==> src/rtl/uart_pkg.sv <==
// Shared encodings and constants for the UART echo channel.
// Holds mode/state enums, oversampling timing and ASCII case-folding constants.
package uart_pkg;

    typedef enum logic [1:0] {
        MODE_ECHO  = 2'b00,
        MODE_UPPER = 2'b01,
        MODE_MUTE  = 2'b10,
        MODE_HOLD  = 2'b11
    } mode_t;

    typedef enum logic [1:0] {
        RX_IDLE  = 2'd0,
        RX_START = 2'd1,
        RX_DATA  = 2'd2,
        RX_STOP  = 2'd3
    } rx_state_t;

    typedef enum logic [1:0] {
        TX_IDLE  = 2'd0,
        TX_START = 2'd1,
        TX_DATA  = 2'd2,
        TX_STOP  = 2'd3
    } tx_state_t;

    localparam int OVERSAMPLE   = 16;
    localparam int START_SAMPLE = 7;

    localparam logic [7:0] ASCII_LOWER_A = 8'h61;
    localparam logic [7:0] ASCII_LOWER_Z = 8'h7A;
    localparam logic [7:0] CASE_OFFSET   = 8'h20;

endpackage

==> src/rtl/uart_sync_fifo.sv <==
// Single-clock first-word-fall-through FIFO; dout always shows the oldest entry.
// A push while full is dropped unless a pop in the same cycle frees a slot.
module uart_sync_fifo
#(
    parameter int WIDTH = 8,
    parameter int DEPTH = 16
) (
    input  logic                     clock,
    input  logic                     reset,
    input  logic                     push,
    input  logic                     pop,
    input  logic [WIDTH-1:0]         din,
    output logic [WIDTH-1:0]         dout,
    output logic                     full,
    output logic                     empty,
    output logic [$clog2(DEPTH):0]   level
);
    localparam int AW = $clog2(DEPTH);
    localparam logic [AW:0] FULL_LEVEL = DEPTH[AW:0];

    logic [WIDTH-1:0] mem_reg [DEPTH];
    logic [AW-1:0]    wr_ptr_reg;
    logic [AW-1:0]    rd_ptr_reg;
    logic [AW:0]      level_reg;
    logic             do_push;
    logic             do_pop;

    assign empty   = (level_reg == '0);
    assign full    = (level_reg == FULL_LEVEL);
    assign do_pop  = pop && !empty;
    assign do_push = push && (!full || do_pop);
    assign dout    = mem_reg[rd_ptr_reg];
    assign level   = level_reg;

    always_ff @(posedge clock) begin
        if (do_push) begin
            mem_reg[wr_ptr_reg] <= din;
        end
    end

    always_ff @(posedge clock or negedge reset) begin
        if (!reset) begin
            wr_ptr_reg <= '0;
            rd_ptr_reg <= '0;
            level_reg  <= '0;
        end else begin
            if (do_push) begin
                wr_ptr_reg <= wr_ptr_reg + 1'b1;
            end
            if (do_pop) begin
                rd_ptr_reg <= rd_ptr_reg + 1'b1;
            end
            case ({do_push, do_pop})
                2'b10:   level_reg <= level_reg + 1'b1;
                2'b01:   level_reg <= level_reg - 1'b1;
                default: level_reg <= level_reg;
            endcase
        end
    end

endmodule

==> src/rtl/uart_echo_channel.sv <==
// Host-link UART echo channel: 16x oversampled receiver -> FIFO -> transmitter,
// with echo/uppercase/mute/hold modes and saturating overrun/framing counters.
module uart_echo_channel
    import uart_pkg::*;
#(
    parameter int CLK_DIV    = 651,
    parameter int DATA_BITS  = 8,
    parameter int FIFO_DEPTH = 16,
    parameter int STOP_TICKS = 16
) (
    input  logic                          clock,
    input  logic                          reset,
    input  logic                          rx,
    output logic                          tx,
    input  logic [1:0]                    mode,
    output logic [$clog2(FIFO_DEPTH):0]   fifo_level,
    output logic [15:0]                   overrun_count,
    output logic [15:0]                   frame_error_count,
    output logic                          busy
);
    localparam int DIV_W        = $clog2(CLK_DIV);
    localparam int DIV_LAST_I   = CLK_DIV - 1;
    localparam int OS_LAST_I    = OVERSAMPLE - 1;
    localparam int START_LAST_I = START_SAMPLE - 1;
    localparam int STOP_LAST_I  = STOP_TICKS - 1;
    localparam int BIT_LAST_I   = DATA_BITS - 1;

    localparam logic [DIV_W-1:0] DIV_LAST      = DIV_LAST_I[DIV_W-1:0];
    localparam logic [3:0]       RX_OS_LAST    = OS_LAST_I[3:0];
    localparam logic [3:0]       RX_START_LAST = START_LAST_I[3:0];
    localparam logic [4:0]       TX_OS_LAST    = OS_LAST_I[4:0];
    localparam logic [4:0]       TX_STOP_LAST  = STOP_LAST_I[4:0];
    localparam logic [2:0]       BIT_LAST      = BIT_LAST_I[2:0];

    // Reset asserts immediately but releases only on a clock edge.
    logic [1:0] rst_sync_reg;
    logic       rst_n;

    always_ff @(posedge clock or negedge reset) begin
        if (!reset) begin
            rst_sync_reg <= 2'b00;
        end else begin
            rst_sync_reg <= {rst_sync_reg[0], 1'b1};
        end
    end

    assign rst_n = rst_sync_reg[1];

    logic [DIV_W-1:0] div_reg;
    logic             tick;

    always_ff @(posedge clock or negedge rst_n) begin
        if (!rst_n) begin
            div_reg <= '0;
        end else if (div_reg == DIV_LAST) begin
            div_reg <= '0;
        end else begin
            div_reg <= div_reg + 1'b1;
        end
    end

    assign tick = (div_reg == DIV_LAST);

    logic rx_meta_reg;
    logic rx_sync_reg;
    logic rx_prev_reg;
    logic rx_fall;

    always_ff @(posedge clock or negedge rst_n) begin
        if (!rst_n) begin
            rx_meta_reg <= 1'b1;
            rx_sync_reg <= 1'b1;
            rx_prev_reg <= 1'b1;
        end else begin
            rx_meta_reg <= rx;
            rx_sync_reg <= rx_meta_reg;
            rx_prev_reg <= rx_sync_reg;
        end
    end

    assign rx_fall = rx_prev_reg && !rx_sync_reg;

    rx_state_t  rx_state_reg, rx_state_next;
    logic [3:0] rx_tick_reg,  rx_tick_next;
    logic [2:0] rx_bit_reg,   rx_bit_next;
    logic [7:0] rx_shift_reg, rx_shift_next;
    logic       rx_done;
    logic       frame_err;

    always_ff @(posedge clock or negedge rst_n) begin
        if (!rst_n) begin
            rx_state_reg <= RX_IDLE;
            rx_tick_reg  <= '0;
            rx_bit_reg   <= '0;
            rx_shift_reg <= '0;
        end else begin
            rx_state_reg <= rx_state_next;
            rx_tick_reg  <= rx_tick_next;
            rx_bit_reg   <= rx_bit_next;
            rx_shift_reg <= rx_shift_next;
        end
    end

    always_comb begin
        rx_state_next = rx_state_reg;
        rx_tick_next  = rx_tick_reg;
        rx_bit_next   = rx_bit_reg;
        rx_shift_next = rx_shift_reg;
        rx_done       = 1'b0;
        frame_err     = 1'b0;
        case (rx_state_reg)
            RX_IDLE: begin
                if (rx_fall) begin
                    rx_state_next = RX_START;
                    rx_tick_next  = '0;
                end
            end
            RX_START: begin
                if (tick) begin
                    if (rx_tick_reg == RX_START_LAST) begin
                        rx_tick_next  = '0;
                        rx_bit_next   = '0;
                        rx_state_next = rx_sync_reg ? RX_IDLE : RX_DATA;
                    end else begin
                        rx_tick_next = rx_tick_reg + 1'b1;
                    end
                end
            end
            RX_DATA: begin
                if (tick) begin
                    if (rx_tick_reg == RX_OS_LAST) begin
                        rx_tick_next  = '0;
                        // LSB arrives first, so shift in from the top.
                        rx_shift_next = {rx_sync_reg, rx_shift_reg[7:1]};
                        if (rx_bit_reg == BIT_LAST) begin
                            rx_state_next = RX_STOP;
                        end else begin
                            rx_bit_next = rx_bit_reg + 1'b1;
                        end
                    end else begin
                        rx_tick_next = rx_tick_reg + 1'b1;
                    end
                end
            end
            RX_STOP: begin
                if (tick) begin
                    if (rx_tick_reg == RX_OS_LAST) begin
                        rx_tick_next  = '0;
                        rx_state_next = RX_IDLE;
                        rx_done       = rx_sync_reg;
                        frame_err     = !rx_sync_reg;
                    end else begin
                        rx_tick_next = rx_tick_reg + 1'b1;
                    end
                end
            end
            default: rx_state_next = RX_IDLE;
        endcase
    end

    logic [DATA_BITS-1:0] rx_data;
    logic [DATA_BITS-1:0] push_data;

    assign rx_data = rx_shift_reg[7 -: DATA_BITS];

    generate
        if (DATA_BITS == 8) begin : g_upper
            always_comb begin
                push_data = rx_data;
                if (mode == MODE_UPPER && rx_data >= ASCII_LOWER_A && rx_data <= ASCII_LOWER_Z) begin
                    push_data = rx_data - CASE_OFFSET;
                end
            end
        end else begin : g_plain
            assign push_data = rx_data;
        end
    endgenerate

    logic                 fifo_push;
    logic                 fifo_pop;
    logic                 fifo_full;
    logic                 fifo_empty;
    logic [DATA_BITS-1:0] fifo_dout;
    logic                 overrun;

    assign fifo_push = rx_done && (mode != MODE_MUTE);
    assign overrun   = fifo_push && fifo_full && !fifo_pop;

    uart_sync_fifo #(
        .WIDTH (DATA_BITS),
        .DEPTH (FIFO_DEPTH)
    ) u_fifo (
        .clock (clock),
        .reset (rst_n),
        .push  (fifo_push),
        .pop   (fifo_pop),
        .din   (push_data),
        .dout  (fifo_dout),
        .full  (fifo_full),
        .empty (fifo_empty),
        .level (fifo_level)
    );

    logic [15:0] overrun_reg;
    logic [15:0] frame_err_reg;

    always_ff @(posedge clock or negedge rst_n) begin
        if (!rst_n) begin
            overrun_reg   <= '0;
            frame_err_reg <= '0;
        end else begin
            if (overrun && overrun_reg != 16'hFFFF) begin
                overrun_reg <= overrun_reg + 1'b1;
            end
            if (frame_err && frame_err_reg != 16'hFFFF) begin
                frame_err_reg <= frame_err_reg + 1'b1;
            end
        end
    end

    assign overrun_count     = overrun_reg;
    assign frame_error_count = frame_err_reg;

    tx_state_t            tx_state_reg, tx_state_next;
    logic [4:0]           tx_tick_reg,  tx_tick_next;
    logic [2:0]           tx_bit_reg,   tx_bit_next;
    logic [DATA_BITS-1:0] tx_shift_reg, tx_shift_next;
    logic                 tx_reg,       tx_next;
    logic                 can_pop;

    assign can_pop = !fifo_empty && (mode != MODE_HOLD);

    always_ff @(posedge clock or negedge rst_n) begin
        if (!rst_n) begin
            tx_state_reg <= TX_IDLE;
            tx_tick_reg  <= '0;
            tx_bit_reg   <= '0;
            tx_shift_reg <= '0;
            tx_reg       <= 1'b1;
        end else begin
            tx_state_reg <= tx_state_next;
            tx_tick_reg  <= tx_tick_next;
            tx_bit_reg   <= tx_bit_next;
            tx_shift_reg <= tx_shift_next;
            tx_reg       <= tx_next;
        end
    end

    always_comb begin
        tx_state_next = tx_state_reg;
        tx_tick_next  = tx_tick_reg;
        tx_bit_next   = tx_bit_reg;
        tx_shift_next = tx_shift_reg;
        tx_next       = tx_reg;
        fifo_pop      = 1'b0;
        case (tx_state_reg)
            TX_IDLE: begin
                if (can_pop) begin
                    fifo_pop      = 1'b1;
                    tx_shift_next = fifo_dout;
                    tx_tick_next  = '0;
                    tx_next       = 1'b0;
                    tx_state_next = TX_START;
                end
            end
            TX_START: begin
                if (tick) begin
                    if (tx_tick_reg == TX_OS_LAST) begin
                        tx_tick_next  = '0;
                        tx_bit_next   = '0;
                        tx_next       = tx_shift_reg[0];
                        tx_state_next = TX_DATA;
                    end else begin
                        tx_tick_next = tx_tick_reg + 1'b1;
                    end
                end
            end
            TX_DATA: begin
                if (tick) begin
                    if (tx_tick_reg == TX_OS_LAST) begin
                        tx_tick_next  = '0;
                        tx_shift_next = tx_shift_reg >> 1;
                        if (tx_bit_reg == BIT_LAST) begin
                            tx_next       = 1'b1;
                            tx_state_next = TX_STOP;
                        end else begin
                            tx_bit_next = tx_bit_reg + 1'b1;
                            tx_next     = tx_shift_reg[1];
                        end
                    end else begin
                        tx_tick_next = tx_tick_reg + 1'b1;
                    end
                end
            end
            TX_STOP: begin
                if (tick) begin
                    if (tx_tick_reg == TX_STOP_LAST) begin
                        // Chain straight into the next frame when data is waiting.
                        if (can_pop) begin
                            fifo_pop      = 1'b1;
                            tx_shift_next = fifo_dout;
                            tx_tick_next  = '0;
                            tx_next       = 1'b0;
                            tx_state_next = TX_START;
                        end else begin
                            tx_tick_next  = '0;
                            tx_state_next = TX_IDLE;
                        end
                    end else begin
                        tx_tick_next = tx_tick_reg + 1'b1;
                    end
                end
            end
            default: tx_state_next = TX_IDLE;
        endcase
    end

    assign tx   = tx_reg;
    assign busy = (rx_state_reg != RX_IDLE) || (tx_state_reg != TX_IDLE) || (fifo_level != '0);

endmodule

==> config.mk <==
export PLATFORM = ihp-sg13g2
export DESIGN_NAME = uart_echo_channel
export DESIGN_NICKNAME = d
export VERILOG_FILES = /design/src/rtl/uart_pkg.sv /design/src/rtl/uart_sync_fifo.sv /design/src/rtl/uart_echo_channel.sv
export SDC_FILE = /design/constraint.sdc
export NUM_CORES = 1
export LEC_CHECK = 0
export BUFFER_PORTS_ARGS = -buffer_cell sg13g2_buf_1
export CAP_MARGIN = 20
export CORE_ASPECT_RATIO = 1.5
export CORE_MARGIN = 17
export CORE_UTILIZATION = 65
export DETAILED_ROUTE_END_ITERATION = 10
export PLACE_DENSITY = 0.87
export SYNTH_ARGS = -nofsm -noshare
export SYNTH_HDL_FRONTEND = slang
export SYNTH_SLANG_ARGS = --single-unit
==> constraint.sdc <==
create_clock -name clock -period 5.4 [get_ports clock]
set_input_delay 0.54 -clock clock [delete_from_list [all_inputs] [get_ports clock]]
set_output_delay 0.54 -clock clock [all_outputs]
set_load 0.02 [all_outputs]
==> ihp-sg13g2_excerpts/config.mk <==
# Some lines of ihp-sg13g2/config.mk
# A value set with ?= is a default, which the design's own settings replace.
export DONT_USE_CELLS += \
sg13g2_lgcp_1 \
sg13g2_sighold \
sg13g2_slgcp_1 \
sg13g2_dfrbp_2
export CORE_MARGIN ?= 17.5
export PLACE_DENSITY ?= 0.65
export MIN_ROUTING_LAYER    ?= Metal2
export MAX_ROUTING_LAYER    ?= Metal5
==> ihp-sg13g2_excerpts/tech.lef <==
# Some lines of ihp-sg13g2/lef/sg13g2_tech.lef
LAYER Metal2
  TYPE ROUTING ;
  DIRECTION VERTICAL ;
  PITCH 0.48 ;
  WIDTH 0.20 ;
END Metal2
LAYER Metal3
  TYPE ROUTING ;
  DIRECTION HORIZONTAL ;
  PITCH 0.42 ;
  WIDTH 0.20 ;
END Metal3
LAYER Metal4
  TYPE ROUTING ;
  DIRECTION VERTICAL ;
  PITCH 0.48 ;
  WIDTH 0.20 ;
END Metal4
LAYER Metal5
  TYPE ROUTING ;
  DIRECTION HORIZONTAL ;
  PITCH 0.42 ;
  WIDTH 0.20 ;
END Metal5
# Some lines of ihp-sg13g2/lef/sg13g2_stdcell.lef
SITE CoreSite
  CLASS CORE ;
  SIZE 0.48 BY 3.78 ;
END CoreSite
==> ihp-sg13g2_excerpts/setRC.tcl <==
# Some lines of ihp-sg13g2/setRC.tcl
# Resistance in kohm and capacitance in pF, per um of wire. Final timing uses extracted values instead.
set_layer_rc -layer Metal2 -resistance 2.53519E-03 -capacitance 1.69121E-04
set_layer_rc -layer Metal3 -resistance 1.54329E-03 -capacitance 1.82832E-04
set_layer_rc -layer Metal4 -resistance 6.31424E-04 -capacitance 1.66454E-04
set_layer_rc -layer Metal5 -resistance 6.84051E-04 -capacitance 8.57431E-05
set_wire_rc -signal -resistance 2.07259E-03 -capacitance 1.73072E-04
set_wire_rc -clock -resistance 2.48603E-03 -capacitance 1.44812E-04
==> ihp-sg13g2_excerpts/cells.lib <==
/* An excerpt, not the whole library; the values are those that the flow read. Cells: for some kinds
   of gate, the type with the most total area after synthesis. It also covers part of the worst
   setup path after synthesis. Delay tables are given for some arcs of that path. Everything else is
   left out. */
/* ihp-sg13g2/lib/sg13g2_stdcell_typ_1p20V_25C.lib */
library (sg13g2_stdcell_typ_1p20V_25C) {
  delay_model : table_lookup;
  capacitive_load_unit (1,pf);
  leakage_power_unit : "1pW";
  time_unit : "1ns";
  voltage_unit : "1V";
  nom_temperature : 25;
  nom_voltage : 1.2;
  operating_conditions (sg13g2_stdcell_typ_1p20V_25C) {
    process : 1;
    temperature : 25;
    voltage : 1.2;
  }
  lu_table_template (TIMING_DELAY_7x7ds1) {
    variable_1 : input_net_transition;
    variable_2 : total_output_net_capacitance;
  }
  cell (sg13g2_a21oi_2) {
    area : 14.5152;
    pin (Y) {
      direction : "output";
      function : "!((A1*A2)+B1)";
      timing () {
        related_pin : "A2";
        timing_sense : negative_unate;
        timing_type : combinational;
        cell_rise (TIMING_DELAY_7x7ds1) {
          index_1 ("0.0186, 0.0966, 0.174, 0.3294, 0.6408, 1.263, 2.5074");
          index_2 ("0.001, 0.0468, 0.078, 0.1296, 0.216, 0.36, 0.6");
          values ( \
            "0.0509954, 0.185723, 0.276053, 0.425305, 0.674506, 1.09062, 1.78287", \
            "0.0785486, 0.218856, 0.309313, 0.458601, 0.708429, 1.12431, 1.81796", \
            "0.0945351, 0.246691, 0.338073, 0.487466, 0.737381, 1.15398, 1.84574", \
            "0.115043, 0.29586, 0.39299, 0.545452, 0.796008, 1.21197, 1.90491", \
            "0.139365, 0.374467, 0.487033, 0.653668, 0.913164, 1.33236, 2.02566", \
            "0.166534, 0.485578, 0.62723, 0.82579, 1.11708, 1.55978, 2.26214", \
            "0.203125, 0.633946, 0.824522, 1.08217, 1.43557, 1.9471, 2.70491" \
          );
        }
      }
    }
    pin (A1) {
      direction : "input";
      capacitance : 0.00581304;
      rise_capacitance : 0.00575811;
      fall_capacitance : 0.00586796;
    }
    pin (A2) {
      direction : "input";
      capacitance : 0.00608028;
      rise_capacitance : 0.00617136;
      fall_capacitance : 0.0059892;
    }
    pin (B1) {
      direction : "input";
      capacitance : 0.00564011;
      rise_capacitance : 0.00578165;
      fall_capacitance : 0.00549856;
    }
  }
  cell (sg13g2_buf_1) {
    area : 7.2576;
    cell_leakage_power : 110.317;
    pin (X) {
      direction : "output";
      function : "A";
    }
    pin (A) {
      direction : "input";
      capacitance : 0.00226339;
      rise_capacitance : 0.00229273;
      fall_capacitance : 0.00223405;
    }
  }
  cell (sg13g2_buf_4) {
    area : 14.5152;
    pin (X) {
      direction : "output";
      function : "A";
      timing () {
        related_pin : "A";
        timing_sense : positive_unate;
        timing_type : combinational;
        cell_rise (TIMING_DELAY_7x7ds1) {
          index_1 ("0.0186, 0.0966, 0.174, 0.3294, 0.6408, 1.263, 2.5074");
          index_2 ("0.001, 0.0936, 0.156, 0.2592, 0.432, 0.72, 1.2");
          values ( \
            "0.0708627, 0.146472, 0.190494, 0.262318, 0.382614, 0.582578, 0.915767", \
            "0.112562, 0.189354, 0.233147, 0.305124, 0.425221, 0.625319, 0.958699", \
            "0.142069, 0.221334, 0.264958, 0.336668, 0.456993, 0.657009, 0.989728", \
            "0.186016, 0.270647, 0.313167, 0.384914, 0.504516, 0.704125, 1.03711", \
            "0.250398, 0.343617, 0.387176, 0.458528, 0.576566, 0.774763, 1.10751", \
            "0.343592, 0.452729, 0.497676, 0.567669, 0.685707, 0.882699, 1.21466", \
            "0.476174, 0.609273, 0.659483, 0.731131, 0.84833, 1.04444, 1.3752" \
          );
        }
      }
    }
    pin (A) {
      direction : "input";
      capacitance : 0.00370215;
      rise_capacitance : 0.0038592;
      fall_capacitance : 0.00354511;
    }
  }
  cell (sg13g2_dfrbpq_1) {
    area : 48.9888;
    cell_leakage_power : 510.516;
    pin (Q) {
      direction : "output";
      function : "IQ";
    }
    pin (CLK) {
      direction : "input";
      capacitance : 0.00276968;
      rise_capacitance : 0.00296935;
      fall_capacitance : 0.00253673;
    }
    pin (D) {
      direction : "input";
      capacitance : 0.00141962;
      rise_capacitance : 0.00140953;
      fall_capacitance : 0.00142972;
    }
    pin (RESET_B) {
      direction : "input";
      capacitance : 0.00508666;
      rise_capacitance : 0.00509659;
      fall_capacitance : 0.00507838;
    }
    ff (IQ,IQN) {
      clear : "RESET_B'";
      clocked_on : "CLK";
      next_state : "D";
    }
  }
  cell (sg13g2_mux2_1) {
    area : 18.144;
    cell_leakage_power : 246.339;
    pin (X) {
      direction : "output";
      function : "(!S*A0)+(S*A1)";
    }
    pin (A0) {
      direction : "input";
      capacitance : 0.00278055;
      rise_capacitance : 0.00282301;
      fall_capacitance : 0.00273808;
    }
    pin (A1) {
      direction : "input";
      capacitance : 0.00288461;
      rise_capacitance : 0.0029269;
      fall_capacitance : 0.00284232;
    }
    pin (S) {
      direction : "input";
      capacitance : 0.00505031;
      rise_capacitance : 0.00509659;
      fall_capacitance : 0.00500403;
    }
  }
  cell (sg13g2_nand3_1) {
    area : 9.072;
    cell_leakage_power : 87.1848;
    pin (Y) {
      direction : "output";
      function : "!(A*B*C)";
    }
    pin (A) {
      direction : "input";
      capacitance : 0.00287977;
      rise_capacitance : 0.00291574;
      fall_capacitance : 0.0028438;
    }
    pin (B) {
      direction : "input";
      capacitance : 0.00300949;
      rise_capacitance : 0.00311491;
      fall_capacitance : 0.00290407;
    }
    pin (C) {
      direction : "input";
      capacitance : 0.00297917;
      rise_capacitance : 0.00310025;
      fall_capacitance : 0.00285809;
    }
  }
  cell (sg13g2_nor4_1) {
    area : 10.8864;
    pin (Y) {
      direction : "output";
      function : "!(A+B+C+D)";
      timing () {
        related_pin : "A";
        timing_sense : negative_unate;
        timing_type : combinational;
        cell_rise (TIMING_DELAY_7x7ds1) {
          index_1 ("0.0186, 0.0966, 0.174, 0.3294, 0.6408, 1.263, 2.5074");
          index_2 ("0.001, 0.0234, 0.039, 0.0648, 0.108, 0.18, 0.3");
          values ( \
            "0.11587, 0.382602, 0.56597, 0.868755, 1.37557, 2.22015, 3.62772", \
            "0.141161, 0.408673, 0.592505, 0.895954, 1.40331, 2.24826, 3.6561", \
            "0.158012, 0.427982, 0.612178, 0.915749, 1.42368, 2.26837, 3.67606", \
            "0.18102, 0.462158, 0.646941, 0.950795, 1.46273, 2.30383, 3.71338", \
            "0.208862, 0.519243, 0.710474, 1.01744, 1.52613, 2.37165, 3.78028", \
            "0.236476, 0.607658, 0.814623, 1.13724, 1.65633, 2.50466, 3.91235", \
            "0.267911, 0.735866, 0.97832, 1.33281, 1.88841, 2.76148, 4.1777" \
          );
        }
      }
    }
    pin (A) {
      direction : "input";
      capacitance : 0.00298675;
      rise_capacitance : 0.0029524;
      fall_capacitance : 0.00302109;
    }
    pin (B) {
      direction : "input";
      capacitance : 0.003003;
      rise_capacitance : 0.00299387;
      fall_capacitance : 0.00301212;
    }
    pin (C) {
      direction : "input";
      capacitance : 0.00297233;
      rise_capacitance : 0.00298617;
      fall_capacitance : 0.00295848;
    }
    pin (D) {
      direction : "input";
      capacitance : 0.00283259;
      rise_capacitance : 0.00292446;
      fall_capacitance : 0.00274073;
    }
  }
  cell (sg13g2_xnor2_1) {
    area : 14.5152;
    cell_leakage_power : 194.767;
    pin (Y) {
      direction : "output";
      function : "!(A^B)";
    }
    pin (A) {
      direction : "input";
      capacitance : 0.00562179;
      rise_capacitance : 0.00565498;
      fall_capacitance : 0.0055886;
    }
    pin (B) {
      direction : "input";
      capacitance : 0.00508831;
      rise_capacitance : 0.00510961;
      fall_capacitance : 0.00506701;
    }
  }
}
Use of the excerpt's cells after synthesis
- instances and area (cell ; count ; total area (sq um)):
    dfrbpq_1 ; 224 ; 10973.5
    mux2_1 ; 159 ; 2884.9
    xnor2_1 ; 39 ; 566.1
    nand3_1 ; 38 ; 344.7
    buf_1 ; 47 ; 341.1
    nor4_1 ; 16 ; 174.2
    buf_4 ; 6 ; 87.1
    a21oi_2 ; 1 ; 14.5
    other types (30) ; 369 ; 4238.0
    all cells ; 899 ; 19624.1

Cell delays on the worst setup path before layout
OpenSTA, ideal clock, no wires.
- kind: input-to-reg
- arrival at the input port: 0.5400 ns
- arcs (cell ; timing arc ; transitions ; input transition (ns) ; output load (pF) ; arc delay (ns)):
    and2_1 ; B->X ; fall->fall ; 0.0000 ; 0.0078 ; 0.0700
    nor4_1 ; A->Y ; fall->rise ; 0.0347 ; 0.0057 ; 0.1768
    nand3_1 ; C->Y ; rise->fall ; 0.1627 ; 0.0089 ; 0.1500
    a21oi_2 ; A2->Y ; fall->rise ; 0.1101 ; 0.0077 ; 0.1022
    buf_4 ; A->X ; rise->rise ; 0.0714 ; 0.0283 ; 0.1216
    and4_1 ; D->X ; rise->rise ; 0.0468 ; 0.0087 ; 0.1783
    buf_8 ; A->X ; rise->rise ; 0.0617 ; 0.0408 ; 0.0925
    mux2_1 ; S->X ; rise->fall ; 0.0354 ; 0.0014 ; 0.1470
- arrival time: 1.5784 ns
- required time: 5.2778 ns
- path slack: 3.6993 ns

==> reports/qor.yml <==
status: "complete, no violations"
synthMuxAreaShare: 0.199
period_minus_slack_ps: 2260
r2r-end: "u_fifo.mem_reg[4][4]"
fp-row-count: 55
synth_comb_area_leader: "multiplexers"
ir_worst_vdd_uv: 2380
cts_buffer_depth: 3
nNetsFinal: 1087
wl_metal2_um: 18800
clkLatencyLatePin_ps: 300
min_from: "rx_meta_reg"
timing.fmax_mhz: 443
ys_ff_latch: 224
antenna_left: 0
vias: 7170
detail_route.vias_per_cell: 6.64
grt_first_pass_wirelength_um: 50500
hold_viol: 0
initial_core_util: 0.669
track_usage: 0.100
wl_per_cell_um: 29.9
h-tree-depth: 2
dpl_worst_slack_ps: 2890
cts_num_sinks: 224
place_congestion: 0.440
cts_setup_buffers: 0
leakagePower_nw: 620
synth_seq_area_share: 0.559
yosysWarnings: 1
cts-root-buf: "buf_8"
synth_compound_area_frac: 0.0387
synth_xor_area_frac: 0.0385
grt_overflow: 0
drv_slew: 0
taps: 0
synthSimpleGateAreaFrac: 0.119
relSlewSlack: 0.721
grt_max_degree: 9
final.period_utilization: 0.418
cts_tree: "built"
power_density_nw_per_um2: 164
fin_ws_ps: 3140
mappedNetlistArea_um2: 19600
clkTransAtPathRegs_ps: 30
layout-drive-gt1-share: 0.0380
die_h_um: 247
first_pass_iters: 5
critPathMaxFanout: 8
wl_metal4_um: 1740
drtIter0Drc: 423
largest_register_ffs: 128
crit_path_end_kind: "register"
synthTopCellsByArea: "dfrbpq_1, mux2_1, mux4_1"
r2r_cells: 8
ys_types: 38
routed_wl_um: 32300
drc: 0
setup-violations-final: 0
hold_depth: 0
antenna_found_initial: 0
area_growth_pct: 11.6
skew_ps: 8.68
fill_cells: 1098
hpwl_um: 24000
worstHoldEndpoint: "rx_sync_reg"
io_pins: 44
syn_area_per_cell_um2: 21.8
tightest_slew_ps: 699
synth_top_area_frac: 0.559
synth-main-ff-cell: "dfrbpq_1"
metal3_length_um: 11800
rsz0062_at_grt: "no"
cp_data_arrival_time_ps: 2430
finalSetupTns_ps: 0
num_antenna_cells: 0
design.die.area_um2: 43400
yosysTopAreaCell: "dfrbpq_1"
cap_viol_max_count: 0
worstPathRequired_ps: 5570
drv_fanout: 0
die-width_um: 176
cts_resized: 0
netlist_instances: 899
critical_path_class: "register to register"
core_area_um2: 29300
cts_inserted_buffers: 33
timing.rr.start: "rx_tick_reg[3]"
critPathLaunchType: "register"
port_buffers: 43
hold_class: "register to register"
utilization: 0.747
p_total_mw: 3.60
grt_pass1_vias: 7085
cts_hold_buf: 0
r2r_slack_ps: 3140
stage by stage:
| step | hold slack [ps] | cell area [um^2] | instances |
|---|---|---|---|
| after floorplan | 184 | 20600 | 1027 |
| after global placement | 184 | 20500 | 1047 |
| after detailed placement | 186 | 20500 | 1047 |
| after CTS | 190 | 21900 | 1080 |
| after global routing | 196 | 21900 | 1080 |
| final | 192 | 21900 | 1080 |
cells in the mapped netlist, types with 3 or more instances:
library cell,n
a21o_1,5
a21oi_1,22
a221oi_1,3
a22oi_1,12
and2_1,11
and3_1,5
and4_1,6
buf_1,47
buf_2,22
buf_4,6
buf_8,6
dfrbpq_1,224
inv_1,24
mux2_1,159
mux4_1,26
nand2_1,39
nand2b_1,12
nand3_1,38
nand4_1,16
nor2_1,43
nor2b_1,25
nor3_1,18
nor4_1,16
o21ai_1,34
or2_1,11
or3_1,5
xnor2_1,39
xor2_1,13
logic make-up after synthesis:
family	count (synthesis)
AND/OR/NAND/NOR	254
flip-flops	224
multiplexers	186
buffers and inverters	105
AO/OA/AOI/OAI	77
XOR/XNOR	52
other	1
worst max-delay path, cell delays in order, from the launching register on:
cell	delay, ps
dfrbpq_1	230
nand4_1	220
nor4_2	240
nand3_1	170
a21oi_2	180
buf_1	190
buf_1	190
nand3_1	460
mux2_1	250
report_power, final:
part	switching [mW]	internal [mW]	total (mW)
Sequential	0.0115	2.25	2.26
Combinational	0.0502	0.0273	0.0775
Clock	0.444	0.817	1.26
layout make-up:
cell class              count  area, um^2  share of cell area
clock buffers              33        1390              0.0634
multi-input cells         569        7740               0.354
inverters                  24         131             0.00596
tie cells                 129         936              0.0427
repair buffers            101         733              0.0335
flip-flops and latches    224       11000               0.501
routing by layer:
metal / track usage / share of wire / vias up
Metal5: 0 / 0 / -
Metal4: 0.00491 / 0.054 / 0
Metal3: 0.126 / 0.36 / 241
Metal2: 0.287 / 0.58 / 3337
Metal1: - / - / 3592
how the worst max path moves through the flow:
stage / from / to
2_1_floorplan: rst_sync_reg[1] / div_reg[0]
3_3_place_gp: mode[1] / u_fifo.mem_reg[4][4]
3_5_place_dp: mode[1] / u_fifo.mem_reg[4][4]
4_1_cts: rx_tick_reg[3] / u_fifo.mem_reg[4][4]
5_1_grt: mode[1] / u_fifo.mem_reg[4][4]
6_report: rx_tick_reg[3] / u_fifo.mem_reg[4][4]
placed cells by master (no fill, tap or decap), types with 6 or more instances in the layout:
cell type    n
a21oi_1     22
a22oi_1     12
and2_1      11
and4_1       6
buf_1      101
buf_16      28
dfrbpq_1   224
inv_1       24
mux2_1     159
mux4_1      26
nand2_1     39
nand2b_1    12
nand3_1     38
nand4_1     16
nor2_1      43
nor2b_1     25
nor3_1      18
nor4_1      16
o21ai_1     34
or2_1       11
tiehi      129
xnor2_1     39
xor2_1      13
Power figures use the tool's default switching activity.
